**src/rtl/simon_pkg.sv**
```systemverilog
// Shared definitions for the sequence-memory game.
//   state_t   : round state machine encoding
//   STAT_*    : values driven on the 2-bit status output
//   sat_inc8  : 8-bit increment that sticks at 255 (round tallies)
package simon_pkg;

    typedef enum logic [1:0] {
        ST_IDLE   = 2'd0,
        ST_ENTER1 = 2'd1,
        ST_ENTER2 = 2'd2,
        ST_RESULT = 2'd3
    } state_t;

    localparam logic [1:0] STAT_NONE = 2'b00;
    localparam logic [1:0] STAT_LOSE = 2'b01;
    localparam logic [1:0] STAT_WIN  = 2'b11;

    function automatic logic [7:0] sat_inc8(input logic [7:0] v);
        return (v == 8'hFF) ? v : v + 8'd1;
    endfunction

endpackage

```
**src/rtl/sec_countdown.sv**
```systemverilog
// Per-turn countdown: a prescaler divides cin down to one tick per second and
// a 0..9 seconds counter counts down on each tick.
//   cin     : clock
//   reset   : asynchronous, active-low
//   load    : reload prescaler (TICKS_PER_SEC-1) and seconds (TIME_SEC); wins over enable
//   enable  : count this cycle
//   seconds : remaining seconds, binary
//   timeout : high in the enabled cycle in which seconds steps from 1 to 0
module sec_countdown #(
    parameter int TICKS_PER_SEC = 50000000,
    parameter int TIME_SEC      = 9
) (
    input  logic       cin,
    input  logic       reset,
    input  logic       load,
    input  logic       enable,
    output logic [3:0] seconds,
    output logic       timeout
);

    localparam int              PRE_W    = (TICKS_PER_SEC > 1) ? $clog2(TICKS_PER_SEC) : 1;
    localparam logic [PRE_W-1:0] PRE_MAX = PRE_W'(TICKS_PER_SEC - 1);
    localparam logic [3:0]       SEC_INIT = 4'(TIME_SEC);

    logic [PRE_W-1:0] pre_q, pre_d;
    logic [3:0]       sec_q, sec_d;

    // Combinational so the owning FSM can act on the expiry in the same cycle.
    assign timeout = enable && (pre_q == '0) && (sec_q == 4'd1);
    assign seconds = sec_q;

    always_comb begin
        pre_d = pre_q;
        sec_d = sec_q;
        if (load) begin
            pre_d = PRE_MAX;
            sec_d = SEC_INIT;
        end else if (enable) begin
            if (pre_q == '0) begin
                pre_d = PRE_MAX;
                if (sec_q != 4'd0) begin
                    sec_d = sec_q - 4'd1;
                end
            end else begin
                pre_d = pre_q - PRE_W'(1);
            end
        end
    end

    always_ff @(posedge cin or negedge reset) begin
        if (!reset) begin
            pre_q <= PRE_MAX;
            sec_q <= SEC_INIT;
        end else begin
            pre_q <= pre_d;
            sec_q <= sec_d;
        end
    end

endmodule

```
**src/rtl/simon_seq_game.sv**
```systemverilog
// Two-player sequence memory game. Player 1 stores up to DEPTH switch
// patterns, player 2 must replay them in order before the countdown expires.
//   cin, reset           : clock, asynchronous active-low reset
//   start, commit, end1  : one-cycle control pulses
//   sw                   : switch pattern
//   status               : 00 none, 01 lose, 11 win (valid in RESULT)
//   turn                 : 0 player 1, 1 player 2
//   seconds              : remaining seconds of the current turn
//   switch_LEDs          : registered sw while entering, else 0
//   seq_len              : steps stored by player 1
//   p1_score, p2_score   : saturating tallies (lose -> p1, win -> p2)
module simon_seq_game
    import simon_pkg::*;
#(
    parameter int SW_W          = 8,
    parameter int DEPTH         = 16,
    parameter int TICKS_PER_SEC = 50000000,
    parameter int TIME_SEC      = 9
) (
    input  logic                       cin,
    input  logic                       reset,
    input  logic                       start,
    input  logic                       commit,
    input  logic                       end1,
    input  logic [SW_W-1:0]            sw,
    output logic [1:0]                 status,
    output logic                       turn,
    output logic [3:0]                 seconds,
    output logic [SW_W-1:0]            switch_LEDs,
    output logic [$clog2(DEPTH+1)-1:0] seq_len,
    output logic [7:0]                 p1_score,
    output logic [7:0]                 p2_score
);

    localparam int LEN_W = $clog2(DEPTH + 1);
    localparam int IDX_W = (DEPTH > 1) ? $clog2(DEPTH) : 1;

    state_t           state_q, state_d;
    logic [1:0]       status_q, status_d;
    logic [LEN_W-1:0] seq_len_q, seq_len_d;
    logic [LEN_W-1:0] index_q, index_d;
    logic [LEN_W-1:0] len_after;
    logic [SW_W-1:0]  switch_leds_q, switch_leds_d;
    logic [7:0]       p1_score_q, p1_score_d;
    logic [7:0]       p2_score_q, p2_score_d;

    logic [SW_W-1:0]  mem_q [DEPTH];
    logic             mem_we;
    logic [SW_W-1:0]  rd_data;

    logic             entering;
    logic             tmr_load;
    logic             timeout;

    sec_countdown #(
        .TICKS_PER_SEC (TICKS_PER_SEC),
        .TIME_SEC      (TIME_SEC)
    ) u_countdown (
        .cin     (cin),
        .reset   (reset),
        .load    (tmr_load),
        .enable  (entering),
        .seconds (seconds),
        .timeout (timeout)
    );

    assign entering = (state_q == ST_ENTER1) || (state_q == ST_ENTER2);

    // Index never reaches DEPTH while in ENTER2, so the low bits address the array.
    assign rd_data = mem_q[index_q[IDX_W-1:0]];

    always_comb begin
        state_d       = state_q;
        status_d      = status_q;
        seq_len_d     = seq_len_q;
        index_d       = index_q;
        p1_score_d    = p1_score_q;
        p2_score_d    = p2_score_q;
        mem_we        = 1'b0;
        tmr_load      = 1'b0;
        len_after     = seq_len_q;
        switch_leds_d = entering ? sw : '0;

        case (state_q)
            ST_IDLE: begin
                if (start) begin
                    state_d   = ST_ENTER1;
                    seq_len_d = '0;
                    index_d   = '0;
                    tmr_load  = 1'b1;
                end
            end

            ST_ENTER1: begin
                if (commit && (seq_len_q < LEN_W'(DEPTH))) begin
                    mem_we    = 1'b1;
                    len_after = seq_len_q + LEN_W'(1);
                end
                seq_len_d = len_after;
                // A commit in the same cycle counts towards the non-empty test.
                if ((end1 || timeout) && (len_after != '0)) begin
                    state_d  = ST_ENTER2;
                    index_d  = '0;
                    tmr_load = 1'b1;
                end else if (timeout) begin
                    state_d = ST_IDLE;
                end
            end

            ST_ENTER2: begin
                // Commit is judged before timeout: a completing match still wins.
                if (commit && (rd_data != sw)) begin
                    state_d    = ST_RESULT;
                    status_d   = STAT_LOSE;
                    p1_score_d = sat_inc8(p1_score_q);
                end else if (commit && (index_q == seq_len_q - LEN_W'(1))) begin
                    state_d    = ST_RESULT;
                    status_d   = STAT_WIN;
                    p2_score_d = sat_inc8(p2_score_q);
                end else if (timeout) begin
                    state_d    = ST_RESULT;
                    status_d   = STAT_LOSE;
                    p1_score_d = sat_inc8(p1_score_q);
                end else if (commit) begin
                    index_d = index_q + LEN_W'(1);
                end
            end

            ST_RESULT: begin
                if (start) begin
                    state_d   = ST_ENTER1;
                    status_d  = STAT_NONE;
                    seq_len_d = '0;
                    index_d   = '0;
                    tmr_load  = 1'b1;
                end
            end

            default: begin
                state_d = ST_IDLE;
            end
        endcase
    end

    always_ff @(posedge cin or negedge reset) begin
        if (!reset) begin
            state_q       <= ST_IDLE;
            status_q      <= STAT_NONE;
            seq_len_q     <= '0;
            index_q       <= '0;
            switch_leds_q <= '0;
            p1_score_q    <= '0;
            p2_score_q    <= '0;
        end else begin
            state_q       <= state_d;
            status_q      <= status_d;
            seq_len_q     <= seq_len_d;
            index_q       <= index_d;
            switch_leds_q <= switch_leds_d;
            p1_score_q    <= p1_score_d;
            p2_score_q    <= p2_score_d;
        end
    end

    // Sequence storage carries no reset; entries past seq_len are never read.
    always_ff @(posedge cin) begin
        if (mem_we) begin
            mem_q[seq_len_q[IDX_W-1:0]] <= sw;
        end
    end

    assign status      = status_q;
    assign turn        = (state_q == ST_ENTER2) || (state_q == ST_RESULT);
    assign switch_LEDs = switch_leds_q;
    assign seq_len     = seq_len_q;
    assign p1_score    = p1_score_q;
    assign p2_score    = p2_score_q;

endmodule

```
**config.mk**
```make
export PLATFORM = ihp-sg13g2
export DESIGN_NAME = simon_seq_game
export DESIGN_NICKNAME = d
export VERILOG_FILES = /design/src/rtl/simon_pkg.sv /design/src/rtl/sec_countdown.sv /design/src/rtl/simon_seq_game.sv
export SDC_FILE = /design/constraint.sdc
export NUM_CORES = 1
export LEC_CHECK = 0
export ABC_AREA = 1
export BUFFER_PORTS_ARGS = -buffer_cell sg13g2_buf_2
export CORE_MARGIN = 30
export CORE_UTILIZATION = 35
export CTS_CLUSTER_SIZE = 5
export DETAILED_ROUTE_END_ITERATION = 16
export GPL_TIMING_DRIVEN = 0
export PLACE_DENSITY_LB_ADDON = 0.1
export SYNTH_ARGS = -nofsm -noshare
export SYNTH_HDL_FRONTEND = slang
export SYNTH_SLANG_ARGS = --single-unit
```
**constraint.sdc**
```tcl
create_clock -name cin -period 2 [get_ports cin]
set_input_delay 0.2 -clock cin [delete_from_list [all_inputs] [get_ports cin]]
set_output_delay 0.2 -clock cin [all_outputs]
set_load 0.1 [all_outputs]
```
==> results of run 1 <==
## flip-flops by register name, indices dropped and copies added (netlist names)
signal / count
index_q: 5
mem_q: 128
p1_score: 8
p2_score: 8
seq_len: 5
state_q: 2
status: 2
switch_LEDs: 8
u_countdown.pre_q: 26
u_countdown.seconds: 4
## through the flow
stage                     std cells  TNS [ps]
final                          1526     -1840
after global routing           1526     -6760
after CTS                      1518     -3040
after detailed placement       1434    -26780
after global placement         1357     -2800
after floorplan                1309         0
## power by group through the flow
stage / clock [mW] / combinational [mW] / sequential [mW]
after floorplan: 0 / 1.59 / 7.17
after global placement: 0 / 2.84 / 6.65
after detailed placement: 0 / 2.94 / 6.66
after CTS: 3.69 / 3.09 / 6.62
after global routing: 3.84 / 3.49 / 6.68
final: 3.62 / 3.17 / 6.62
## worst register-to-register path, stage by stage (launching register included)
cell	delay (ps)
dfrbpq_1	180
buf_8	80
buf_16	80
buf_2	80
buf_1	180
nor2_1	110
nor3_1	60
nor3_1	190
nand2_1	120
nand3_1	60
nand2_1	70
nor2_1	70
nand3_1	150
nand2_2	80
nand2_2	70
nor2_2	80
nand2_2	80
buf_8	100
buf_16	70
o21ai_1	90
## per-layer routing
layer	track usage, %	part of all wire, %	vias up
Metal5	0	0	-
Metal4	0.0784	2.2	0
Metal3	12.2	47	143
Metal2	16.3	51	3903
Metal1	-	-	4552
## worst min-delay path by stage
stage / to / slack, ps / start / cells after the start
6_report: mem_q[7][4] / 40 / sw[4] / 3
3_3_place_gp: mem_q[1][3] / 280 / mem_q[1][3] / 2
3_5_place_dp: status[0] / 280 / status[0] / 2
4_1_cts: mem_q[7][4] / 10 / sw[4] / 3
2_1_floorplan: mem_q[0][6] / 270 / mem_q[0][6] / 2
5_1_grt: mem_q[7][4] / 10 / sw[4] / 3
## cell usage in the layout, fill, tap and decap left out, drive strengths merged
| master | instances |
|---|---|
| nor3 | 33 |
| a21o | 6 |
| a21oi | 51 |
| a22oi | 6 |
| nand4 | 4 |
| xor2 | 4 |
| nand3 | 64 |
| dfrbpq | 196 |
| nand2b | 11 |
| nor2b | 24 |
| tiehi | 128 |
| and3 | 1 |
| xnor2 | 24 |
| or2 | 1 |
| buf | 283 |
| o21ai | 172 |
| nor2 | 96 |
| nor4 | 3 |
| inv | 83 |
| nand2 | 333 |
| nand3b | 3 |
## kinds of logic after synthesis
logic type / count (synthesis)
other cells: 1
compound gates: 235
buf+inv: 149
flops: 196
xor+xnor: 28
simple gates: 573
## synthesized netlist by cell type
cell	instances
nor4_2	1
a21oi_1	48
buf_2	3
inv_2	2
nand3_1	64
inv_4	5
nand2_2	11
nor3_2	4
dfrbpq_1	196
and3_1	1
o21ai_1	172
nand2_1	322
buf_4	10
inv_1	72
nor2b_1	24
a22oi_1	6
nand2b_1	8
nand3b_1	3
buf_1	43
a21o_1	6
nor3_1	29
nor2_2	4
buf_8	14
nand2b_2	3
xnor2_1	24
a21oi_2	3
xor2_1	4
tiehi	1
nor2_1	92
nor4_1	2
or2_2	1
nand4_1	4
## cell type report
type                    count  area (um^2)
multi-input cells         836         7270
inverters                  79          490
clock buffers              49         1500
flip-flops and latches    196         9610
repair buffers            164         1710
clock inverters             4         21.8
tie cells                 128          929
fillers                  3158        28100
plain buffers              70          887
## repair_timing
item,in CTS,in global routing
pin swaps,24,14
resized for setup,89,32
setup buffers,33,11
setup endpoints to repair,81,128
hold buffers,0,0
cloned,0,0
==> impl_metrics.xml, run 1 <==
<?xml version="1.0" encoding="UTF-8"?>
<metrics>
  <group name="synthesis">
    <metric name="yosysTopAreaCell" unit="">dfrbpq_1</metric>
    <metric name="synth_comb_area_leader" unit="">simple AND/OR/NAND/NOR gates</metric>
    <metric name="synth_simple_gate_area_share" unit="%">25.3</metric>
    <metric name="synth_top_cell_area_share" unit="%">53.3</metric>
    <metric name="synth.avg_cell_area" unit="um^2">15.3</metric>
    <metric name="post_synth_instance_area" unit="mm^2">0.0180</metric>
    <metric name="synth_seq_cells" unit="">196</metric>
    <metric name="yosys.area_share.xor_xnor" unit="%">2.25</metric>
    <metric name="top_cells_by_area_synth" unit="">dfrbpq_1 (53%), nand2_1 (13%), o21ai_1 (8.7%)</metric>
    <metric name="post_synth_inst_count" unit="">1182</metric>
    <metric name="yosysWarnings" unit="">1</metric>
    <metric name="synth_compound_area_share" unit="%">12.1</metric>
    <metric name="seq_area_frac_synth" unit="%">53.3</metric>
    <metric name="yosys.cell_types.count" unit="">32</metric>
    <metric name="muxShareOfSynthArea" unit="%">0</metric>
  </group>
  <group name="clock_network">
    <metric name="clock_tree.buffer_depth" unit="">3</metric>
    <metric name="clk_root_buffer_cell" unit="">buf_8</metric>
    <metric name="clk-insertion-delay-late" unit="ps">370</metric>
    <metric name="htree_levels" unit="">5</metric>
    <metric name="cts_tree" unit="">built</metric>
    <metric name="numCtsBuffers" unit="">49</metric>
    <metric name="clock_sinks" unit="">196</metric>
    <metric name="clkTransAtPathRegs" unit="ps">30</metric>
  </group>
  <group name="power">
    <metric name="p_sw" unit="mW">3.58</metric>
    <metric name="power_leakage" unit="nW">1860</metric>
    <metric name="netSwitchingFraction" unit="%">26.7</metric>
    <metric name="power.total" unit="mW">13.4</metric>
    <metric name="clock_power_share" unit="%">27.0</metric>
    <metric name="seq_power_share" unit="%">49.3</metric>
    <metric name="share_comb_of_total_power" unit="%">23.6</metric>
    <metric name="power_density" unit="mW/mm^2">599</metric>
    <metric name="vdd_drop_max" unit="mV">24.6</metric>
    <metric name="p_int" unit="mW">9.84</metric>
  </group>
  <group name="floorplan">
    <metric name="number_of_standard_cell_rows_in_the_floorplan" unit="">59</metric>
    <metric name="dieArea" unit="mm^2">0.0824</metric>
    <metric name="die_h" unit="um">287</metric>
    <metric name="start_util" unit="%">35.7</metric>
    <metric name="core_region_area" unit="mm^2">0.0505</metric>
    <metric name="design.portCount" unit="">49</metric>
    <metric name="well_tap_count" unit="">0</metric>
    <metric name="die_width" unit="um">287</metric>
  </group>
  <group name="drt">
    <metric name="postRouteAntennaNets" unit="">0</metric>
    <metric name="detailroute.wirelength.metal3" unit="um">20600</metric>
    <metric name="drt_first_iter_violations" unit="">271</metric>
    <metric name="routed_wl" unit="um">43700</metric>
    <metric name="drc" unit="">0</metric>
    <metric name="metal4_length" unit="um">974</metric>
    <metric name="vias_per_cell" unit="">5.63</metric>
    <metric name="drt-wirelength-per-cell" unit="um">28.6</metric>
    <metric name="drtPass1Iterations" unit="">4</metric>
    <metric name="route.layer.metal2.wl" unit="um">22100</metric>
    <metric name="vias" unit="">8598</metric>
  </group>
  <group name="critical_path">
    <metric name="regToRegEndpoint" unit="">p2_score[3]</metric>
    <metric name="crit_type" unit="">reg2reg</metric>
    <metric name="worstSetupPathDepth" unit="">19</metric>
    <metric name="reg2reg_slack" unit="ps">-130</metric>
    <metric name="cpPeakStageDelay" unit="ps">190</metric>
    <metric name="cp-endpoint" unit="">p2_score[3]</metric>
    <metric name="critical_path.max_fanout" unit="">8</metric>
    <metric name="critical_path.reg2reg.startpoint" unit="">index_q[2]</metric>
    <metric name="required_time_worst_endpoint" unit="ps">2240</metric>
    <metric name="crit_top_cell" unit="">nand2_2</metric>
    <metric name="worstPathArrival" unit="ps">2370</metric>
    <metric name="critical-path-slowest-cell" unit="">nor3_1</metric>
    <metric name="critical-path-top-delay-family" unit="">simple AND/OR/NAND/NOR gates</metric>
    <metric name="worstPathBufferInverterCount" unit="">6</metric>
    <metric name="cp-startpoint" unit="">index_q[2]</metric>
    <metric name="cell_by_cell_listing_of_the_critical_path" unit="">buf_8 -&gt; buf_16 -&gt; buf_2 -&gt; buf_1 -&gt; nor2_1 -&gt; nor3_1 -&gt; nor3_1 -&gt; nand2_1 -&gt; nand3_1 -&gt; nand2_1 -&gt; nor2_1 -&gt; nand3_1 -&gt; nand2_2 -&gt; nand2_2 -&gt; nor2_2 -&gt; nand2_2 -&gt; buf_8 -&gt; buf_16 -&gt; o21ai_1</metric>
    <metric name="setup.worst_path.start_class" unit="">flip-flop</metric>
    <metric name="worstRegToRegCells" unit="">19</metric>
    <metric name="worstSetupEndpointType" unit="">flip-flop</metric>
  </group>
  <group name="placed_design">
    <metric name="detailedPlacementHpwl" unit="um">33100</metric>
    <metric name="detailed_place.area" unit="mm^2">0.0199</metric>
    <metric name="gp_routability_congestion" unit="">0.479</metric>
    <metric name="buffer_ports.inserted" unit="">48</metric>
    <metric name="post-place-ws" unit="ps">-1090</metric>
  </group>
  <group name="sta">
    <metric name="fmax" unit="GHz">0.469</metric>
    <metric name="worst_clock_skew" unit="ps">5.98</metric>
    <metric name="hold_viol" unit="">0</metric>
    <metric name="fin_worst_hold_slack" unit="ps">42.3</metric>
    <metric name="drv_slew" unit="">0</metric>
    <metric name="rsz0062_at_grt" unit="">true</metric>
    <metric name="min_period_over_period" unit="%">107</metric>
    <metric name="finalSetupViolations" unit="">22</metric>
    <metric name="slew_headroom" unit="%">86.7</metric>
    <metric name="final.setup.worst_slack" unit="ps">-133</metric>
    <metric name="drv_fanout" unit="">1</metric>
    <metric name="worst_pin_slew" unit="ps">334</metric>
    <metric name="period_needed" unit="ps">2130</metric>
  </group>
  <group name="outcome">
    <metric name="violations" unit="">fanout limit, setup timing</metric>
    <metric name="run_status" unit="">finished, violations left</metric>
  </group>
  <group name="min_path">
    <metric name="min-delay-path-class" unit="">in2reg</metric>
  </group>
  <group name="layout">
    <metric name="stdcell_area" unit="mm^2">0.0224</metric>
    <metric name="syn2layout_area_growth" unit="%">24.3</metric>
    <metric name="fin_nets" unit="">1537</metric>
    <metric name="insertedDiodeCount" unit="">0</metric>
    <metric name="final_core_util" unit="%">44.4</metric>
    <metric name="drive_above_1_share" unit="%">15.3</metric>
  </group>
  <group name="global_routing">
    <metric name="grt_max_degree" unit="">17</metric>
    <metric name="first_global_vias" unit="">9081</metric>
    <metric name="antenna_found_initial" unit="">0</metric>
    <metric name="grt_overflow_total" unit="">0</metric>
    <metric name="globalRouteTotalUtil" unit="%">7.06</metric>
    <metric name="wire_length_of_the_first_global_routing_pass" unit="um">65300</metric>
  </group>
  <group name="flow_run">
    <metric name="drv.max_cap_violation_count" unit="">0</metric>
  </group>
</metrics>
No activity file was read; power rests on OpenSTA's default activity.
==> inputs of run 2 (changes only) <==
--- a/config.mk
+++ b/config.mk
@@ -11,8 +11,8 @@
 export CORE_UTILIZATION = 35
 export CTS_CLUSTER_SIZE = 5
 export DETAILED_ROUTE_END_ITERATION = 16
-export GPL_TIMING_DRIVEN = 0
 export PLACE_DENSITY_LB_ADDON = 0.1
+export REMOVE_ABC_BUFFERS = 1
 export SYNTH_ARGS = -nofsm -noshare
 export SYNTH_HDL_FRONTEND = slang
 export SYNTH_SLANG_ARGS = --single-unit
==> run 2 against run 1 <==
Compared with the run above: the flow finishes with violations (fanout limit); largest cell class unchanged; combinational power down 7.3%; first-iteration DRC count up 6.6%; global-route usage down 0.73 points; wire length down 9.6%; via count down 3.3%.
==> impl_metrics.xml, run 2 (same netlist as run 1, synthesis figures left out) <==
<?xml version="1.0" encoding="UTF-8"?>
<metrics>
  <group name="power">
    <metric name="p_sw" unit="mW">3.52</metric>
    <metric name="netSwitchingFraction" unit="%">26.7</metric>
    <metric name="seq_power_share" unit="%">50.2</metric>
    <metric name="power_density" unit="mW/mm^2">608</metric>
    <metric name="clock_power_share" unit="%">27.5</metric>
    <metric name="share_comb_of_total_power" unit="%">22.3</metric>
    <metric name="power.total" unit="mW">13.2</metric>
    <metric name="p_int" unit="mW">9.69</metric>
    <metric name="vdd_drop_max" unit="mV">10.1</metric>
    <metric name="power_leakage" unit="nW">1890</metric>
  </group>
  <group name="layout">
    <metric name="largest_reg_flops" unit="">128</metric>
    <metric name="layout_commonest_cell" unit="">nand2_1</metric>
    <metric name="syn2layout_area_growth" unit="%">20.4</metric>
    <metric name="stdcell_area" unit="mm^2">0.0217</metric>
    <metric name="drive_above_1_share" unit="%">12.6</metric>
    <metric name="fillCellCount" unit="">3190</metric>
    <metric name="insertedDiodeCount" unit="">0</metric>
    <metric name="mostFrequentLayoutCells" unit="">nand2_1 (319), dfrbpq_1 (193), o21ai_1 (172)</metric>
    <metric name="fin_nets" unit="">1524</metric>
  </group>
  <group name="critical_path">
    <metric name="critical_path.max_fanout" unit="">8</metric>
    <metric name="reg2reg_slack" unit="ps">30</metric>
    <metric name="critical_path.reg2reg.startpoint" unit="">index_q[2]</metric>
    <metric name="setup.worst_path.start_class" unit="">flip-flop</metric>
    <metric name="crit_type" unit="">reg2reg</metric>
    <metric name="worstPathArrival" unit="ps">2240</metric>
    <metric name="worstSetupEndpointType" unit="">flip-flop</metric>
    <metric name="cp-startpoint" unit="">index_q[2]</metric>
    <metric name="required_time_worst_endpoint" unit="ps">2270</metric>
  </group>
  <group name="outcome">
    <metric name="violations" unit="">fanout limit</metric>
    <metric name="run_status" unit="">finished, violations left</metric>
  </group>
  <group name="floorplan">
    <metric name="dieArea" unit="mm^2">0.0824</metric>
    <metric name="design.portCount" unit="">49</metric>
    <metric name="start_util" unit="%">35.7</metric>
    <metric name="die_width" unit="um">287</metric>
    <metric name="number_of_standard_cell_rows_in_the_floorplan" unit="">59</metric>
    <metric name="well_tap_count" unit="">0</metric>
    <metric name="core_region_area" unit="mm^2">0.0505</metric>
    <metric name="die_h" unit="um">287</metric>
  </group>
  <group name="clock_network">
    <metric name="htree_levels" unit="">5</metric>
    <metric name="clkTransAtPathRegs" unit="ps">30</metric>
    <metric name="clock_tree.buffer_depth" unit="">3</metric>
    <metric name="clock_sinks" unit="">196</metric>
    <metric name="numCtsBuffers" unit="">49</metric>
    <metric name="clk-insertion-delay-late" unit="ps">390</metric>
    <metric name="cts_tree" unit="">built</metric>
    <metric name="clk_root_buffer_cell" unit="">buf_8</metric>
  </group>
  <group name="sta">
    <metric name="hold_viol" unit="">0</metric>
    <metric name="drv_fanout" unit="">1</metric>
    <metric name="slew_headroom" unit="%">88.2</metric>
    <metric name="worst_clock_skew" unit="ps">24.3</metric>
    <metric name="fmax" unit="GHz">0.509</metric>
    <metric name="min_period_over_period" unit="%">98.3</metric>
    <metric name="rsz0062_at_grt" unit="">true</metric>
    <metric name="drv_slew" unit="">0</metric>
    <metric name="period_needed" unit="ps">1970</metric>
    <metric name="worst_pin_slew" unit="ps">296</metric>
    <metric name="finalSetupViolations" unit="">0</metric>
  </group>
  <group name="drt">
    <metric name="drc" unit="">0</metric>
    <metric name="drtPass1Iterations" unit="">4</metric>
    <metric name="vias_per_cell" unit="">5.50</metric>
    <metric name="vias" unit="">8317</metric>
    <metric name="drt-wirelength-per-cell" unit="um">26.1</metric>
    <metric name="drt_first_iter_violations" unit="">289</metric>
    <metric name="routed_wl" unit="um">39500</metric>
    <metric name="postRouteAntennaNets" unit="">0</metric>
  </group>
  <group name="placed_design">
    <metric name="gp_routability_congestion" unit="">0.473</metric>
    <metric name="buffer_ports.inserted" unit="">48</metric>
    <metric name="detailed_place.area" unit="mm^2">0.0200</metric>
    <metric name="detailedPlacementHpwl" unit="um">30700</metric>
  </group>
  <group name="global_routing">
    <metric name="wire_length_of_the_first_global_routing_pass" unit="um">59500</metric>
    <metric name="first_global_vias" unit="">8835</metric>
    <metric name="grt_overflow_total" unit="">0</metric>
    <metric name="antenna_found_initial" unit="">0</metric>
    <metric name="grt_max_degree" unit="">17</metric>
    <metric name="globalRouteTotalUtil" unit="%">6.33</metric>
  </group>
  <group name="min_path">
    <metric name="min-delay-path-class" unit="">in2reg</metric>
    <metric name="worstHoldStart" unit="">sw[0]</metric>
  </group>
  <group name="flow_run">
    <metric name="drv.max_cap_violation_count" unit="">0</metric>
  </group>
</metrics>
-- run 2: cell types whose count changed in the layout (fill, tap and decap cells not counted), sizes merged --
cell         delta
buf            -14
dlygate4sd3     +1
-- run 2: power groups by stage --
stage | clock network [mW] | logic [mW] | registers (mW)
6_report | 3.64 | 2.94 | 6.63
2_1_floorplan | 0 | 1.36 | 7.18
5_1_grt | 3.86 | 3.25 | 6.69
4_1_cts | 3.70 | 2.96 | 6.62
3_5_place_dp | 0 | 2.94 | 6.67
3_3_place_gp | 0 | 2.93 | 6.66
-- run 2: path summary, 6_finish.rpt --
check / end / depth (start not counted)
hold reg to reg: mem_q[0][2] / 2
hold / removal: mem_q[13][0] / 3
setup reg to reg: status[1] / 19
min in group asynchronous: p2_score[3] / 2
setup / recovery: status[1] / 19
max in group asynchronous: index_q[2] / 4
-- run 2: area by class of cell --
class / count / area [um^2] / area share [%]
sequential: 196 / 9610 / 44.2
multi-input combinational: 836 / 7190 / 33.1
tie: 128 / 929 / 4.28
inverter: 79 / 461 / 2.12
clock inverter: 4 / 21.8 / 0.100
timing repair buffer: 221 / 2000 / 9.21
clock buffer: 49 / 1500 / 6.93
-- run 2: timing repair --
| item | 4_1_cts | 5_1_grt |
|---|---|---|
| pin swaps | 4 | 15 |
| endpoints found under the hold margin | 0 | 3 |
| hold buffers | 0 | 1 |
| setup buffers | 1 | 10 |
| cloned | 0 | 0 |
| endpoints found under the setup margin | 11 | 28 |
| resized for setup | 5 | 17 |
-- run 2: per-layer routing --
layer / track usage, % / wire length, um / vias up / part of all wire, %
Metal3: 11.6 / 19500 / 52 / 49
Metal2: 13.9 / 19700 / 3750 / 50
Metal1: - / - / 4515 / -
Metal4: 0 / 258 / 0 / 0.65
Metal5: 0 / 0 / - / 0
-- run 2: worst max-delay path: stages, from the launching register on --
cell	delay [ps]
dfrbpq_2	200
buf_8	80
inv_4	40
buf_4	100
buf_2	100
nand2_1	40
nand3_1	140
nor2b_2	130
nand2_1	40
nand3_1	70
nand2_1	50
nand2_2	50
nor2_2	80
nand3_1	170
nand2_2	110
buf_1	90
nand3_1	100
buf_4	110
nand2_1	50
a21o_1	100
-- run 2: through the flow --
step	instances	hold slack, ps	utilization (%)	worst slack, ps	setup TNS, ps
after floorplan	1239	266	-	-425	-9980
after global placement	1449	276	39.6	-30.5	-204
after detailed placement	1449	279	39.6	-55.9	-446
after CTS	1503	11.2	42.7	6.36	0
after global routing	1513	81.8	43.0	-118	-1280
final	1513	81.9	43.0	34.7	0
==> inputs of run 3 (changes only) <==
--- a/config.mk
+++ b/config.mk
@@ -11,6 +11,7 @@
 export CORE_UTILIZATION = 35
 export CTS_CLUSTER_SIZE = 5
 export DETAILED_ROUTE_END_ITERATION = 16
+export GPL_TIMING_DRIVEN = 0
 export PLACE_DENSITY_LB_ADDON = 0.1
 export REMOVE_ABC_BUFFERS = 1
 export SYNTH_ARGS = -nofsm -noshare
==> constraint.sdc (replaced) <==
create_clock -name cin -period 2.2 [get_ports cin]
set_input_delay 0.22 -clock cin [delete_from_list [all_inputs] [get_ports cin]]
set_output_delay 0.22 -clock cin [all_outputs]
set_load 0.1 [all_outputs]
==> run 3 against run 2 <==
Compared with the run above: final cell count down 1.7%; largest cell class unchanged; wire length up 3.0%; first-iteration DRC count decreased by 16%; setup slack improved by 35 ps; die area is the same; highest routed layer is now Metal5; largest power group unchanged; clock power decreased by 9.3%; register-to-register slack better by 30 ps; the run still ends with fanout limit unresolved; sequential power fell by 9.5%.
==> impl_metrics.xml, run 3 (same netlist as run 1, synthesis figures left out) <==
<?xml version="1.0" encoding="UTF-8"?>
<metrics>
  <group name="sta">
    <metric name="drv_slew" unit="">0</metric>
    <metric name="drv_fanout" unit="">1</metric>
    <metric name="fmax" unit="GHz">0.469</metric>
    <metric name="period_needed" unit="ps">2130</metric>
    <metric name="hold_viol" unit="">0</metric>
    <metric name="min_period_over_period" unit="%">96.8</metric>
    <metric name="rsz0062_at_grt" unit="">true</metric>
    <metric name="slew_headroom" unit="%">85.6</metric>
    <metric name="final.setup.worst_slack" unit="ps">69.3</metric>
    <metric name="finalSetupViolations" unit="">0</metric>
    <metric name="worst_clock_skew" unit="ps">16.6</metric>
    <metric name="worst_pin_slew" unit="ps">361</metric>
  </group>
  <group name="drt">
    <metric name="drt_first_iter_violations" unit="">244</metric>
    <metric name="drc" unit="">0</metric>
    <metric name="drtPass1Iterations" unit="">4</metric>
    <metric name="routed_wl" unit="um">40700</metric>
    <metric name="postRouteAntennaNets" unit="">0</metric>
    <metric name="vias" unit="">8349</metric>
    <metric name="drt-wirelength-per-cell" unit="um">27.3</metric>
    <metric name="vias_per_cell" unit="">5.61</metric>
  </group>
  <group name="critical_path">
    <metric name="setup.worst_path.start_class" unit="">flip-flop</metric>
    <metric name="worstSetupEndpointType" unit="">flip-flop</metric>
    <metric name="critical-path-slowest-cell" unit="">dfrbpq_2</metric>
    <metric name="cell_by_cell_listing_of_the_critical_path" unit="">buf_8 -&gt; buf_16 -&gt; inv_16 -&gt; buf_16 -&gt; buf_16 -&gt; o21ai_1 -&gt; nand3_1 -&gt; nand2_1 -&gt; nand2_1 -&gt; xnor2_1 -&gt; nor2_1 -&gt; nand3_1 -&gt; nand2_2 -&gt; buf_2 -&gt; nand3_1 -&gt; nand2_2 -&gt; nand2_2 -&gt; nand2_1 -&gt; nand2_1</metric>
    <metric name="crit_type" unit="">reg2reg</metric>
    <metric name="critical_path.max_fanout" unit="">8</metric>
    <metric name="cpPeakStageDelay" unit="ps">260</metric>
    <metric name="crit_top_cell" unit="">nand2_1</metric>
    <metric name="required_time_worst_endpoint" unit="ps">2470</metric>
    <metric name="worstPathArrival" unit="ps">2400</metric>
  </group>
  <group name="power">
    <metric name="power_leakage" unit="nW">1890</metric>
    <metric name="power.total" unit="mW">12.0</metric>
    <metric name="p_sw" unit="mW">3.23</metric>
    <metric name="clock_power_share" unit="%">27.6</metric>
    <metric name="vdd_drop_max" unit="mV">7.98</metric>
    <metric name="netSwitchingFraction" unit="%">26.9</metric>
    <metric name="power_density" unit="mW/mm^2">549</metric>
    <metric name="p_int" unit="mW">8.75</metric>
    <metric name="share_comb_of_total_power" unit="%">22.4</metric>
    <metric name="seq_power_share" unit="%">50.1</metric>
  </group>
  <group name="floorplan">
    <metric name="dieArea" unit="mm^2">0.0824</metric>
    <metric name="die_width" unit="um">287</metric>
    <metric name="start_util" unit="%">35.7</metric>
    <metric name="core_region_area" unit="mm^2">0.0505</metric>
    <metric name="well_tap_count" unit="">0</metric>
    <metric name="design.portCount" unit="">49</metric>
    <metric name="number_of_standard_cell_rows_in_the_floorplan" unit="">59</metric>
    <metric name="die_h" unit="um">287</metric>
  </group>
  <group name="clock_network">
    <metric name="cts_tree" unit="">built</metric>
    <metric name="numCtsBuffers" unit="">49</metric>
    <metric name="clk-insertion-delay-late" unit="ps">390</metric>
    <metric name="clk_root_buffer_cell" unit="">buf_8</metric>
    <metric name="htree_levels" unit="">5</metric>
    <metric name="clock_tree.buffer_depth" unit="">3</metric>
    <metric name="clock_sinks" unit="">196</metric>
    <metric name="cts-hold-fix-buffers" unit="">0</metric>
    <metric name="clkTransAtPathRegs" unit="ps">30</metric>
  </group>
  <group name="layout">
    <metric name="layout_commonest_cell" unit="">nand2_1</metric>
    <metric name="syn2layout_area_growth" unit="%">20.9</metric>
    <metric name="drive_above_1_share" unit="%">13.8</metric>
    <metric name="mostFrequentLayoutCells" unit="">nand2_1 (303), dfrbpq_1 (195), o21ai_1 (172)</metric>
    <metric name="largest_reg_flops" unit="">128</metric>
    <metric name="insertedDiodeCount" unit="">0</metric>
    <metric name="finalNonFillerCells" unit="">1488</metric>
    <metric name="fin_nets" unit="">1499</metric>
    <metric name="fillCellCount" unit="">3190</metric>
    <metric name="final_core_util" unit="%">43.1</metric>
  </group>
  <group name="outcome">
    <metric name="violations" unit="">fanout limit</metric>
    <metric name="run_status" unit="">finished, violations left</metric>
  </group>
  <group name="global_routing">
    <metric name="antenna_found_initial" unit="">0</metric>
    <metric name="wire_length_of_the_first_global_routing_pass" unit="um">60500</metric>
    <metric name="grt_overflow_total" unit="">0</metric>
    <metric name="grt_max_degree" unit="">17</metric>
    <metric name="first_global_vias" unit="">8535</metric>
    <metric name="globalRouteTotalUtil" unit="%">6.50</metric>
  </group>
  <group name="min_path">
    <metric name="min-delay-path-class" unit="">in2async</metric>
  </group>
  <group name="placed_design">
    <metric name="post-place-ws" unit="ps">-796</metric>
    <metric name="detailedPlacementHpwl" unit="um">30900</metric>
    <metric name="total_placed_cells_including_tap_cells" unit="">1409</metric>
    <metric name="buffer_ports.inserted" unit="">48</metric>
    <metric name="gp_routability_congestion" unit="">0.469</metric>
  </group>
  <group name="flow_run">
    <metric name="drv.max_cap_violation_count" unit="">0</metric>
  </group>
</metrics>
run 3: changes by cell type in the layout (fill, tap and decap cells not counted), moves of 4 or more:
cell     before  now
buf_16       16   21
nand2_1     319  303
nor2_2        6   10
buf_1       126  104
buf_4        13    9
nand2_2      14   30
nor2_1       90   86
buf_2        71   66
run 3: critical path: cells and delay by family, from the launching register on:
kind	cells	cell delay, ps
and+or+nand+nor	11	960
buffers and inverters	6	450
DFF	1	260
AOI/OAI and AO/OA	1	210
xor gates and xnor gates	1	100
run 3: area by class of cell:
class / count / area (um^2) / share of cell area, %
Timing Repair Buffer: 196 / 1990 / 9.15
Tie cell: 128 / 929 / 4.26
Clock buffer: 49 / 1500 / 6.90
Inverter: 79 / 490 / 2.25
Sequential cell: 196 / 9600 / 44.1
Multi-Input combinational cell: 836 / 7260 / 33.3
Clock inverter: 4 / 21.8 / 0.0999
run 3: layer usage:
metal   vias to the layer above  GRT usage, %  routed length [um]  part of all wire (%)
Metal5                        -             0                  18                 0.044
Metal4                        2             0                 641                   1.6
Metal3                       90          11.5               19600                    48
Metal2                     3777          14.8               20400                    50
Metal1                     4480             -                   -                     -
run 3: worst paths after layout:
check,start,to,slack (ps),cells past startpoint
setup / recovery,index_q[2],index_q[1],70,19
hold / removal,reset,u_countdown.pre_q[14],80,1
setup reg to reg,index_q[2],index_q[1],70,19
hold reg to reg,mem_q[1][7],mem_q[1][7],290,2
max in group asynchronous,reset,p1_score[5],1190,5
min in group cin,sw[0],switch_LEDs[0],120,3
run 3: timing repair:
item,in CTS,in global routing
endpoints found under the hold margin,0,0
pin swaps,11,23
setup endpoints to repair,42,35
setup buffers,13,19
resized for setup,69,44
run 3: metrics by stage:
| stage | setup TNS (ps) | hold slack, ps | area (um^2) |
|---|---|---|---|
| after detailed placement | -20250 | 280 | 19500 |
| after global routing | -1750 | 86.4 | 21800 |
| final | 0 | 77.0 | 21800 |
| after floorplan | -3440 | 266 | 18100 |
| after CTS | 0 | 92.1 | 21300 |
| after global placement | -50920 | 275 | 18600 |
run 3: power by group through the flow:
stage                     clock [mW]  combinational, mW  sequential (mW)
final                           3.30               2.68             6.00
after global routing            3.50               2.96             6.05
after global placement             0               2.40             6.05
after CTS                       3.34               2.63             5.99
after floorplan                    0               1.24             6.53
after detailed placement           0               2.55             6.04
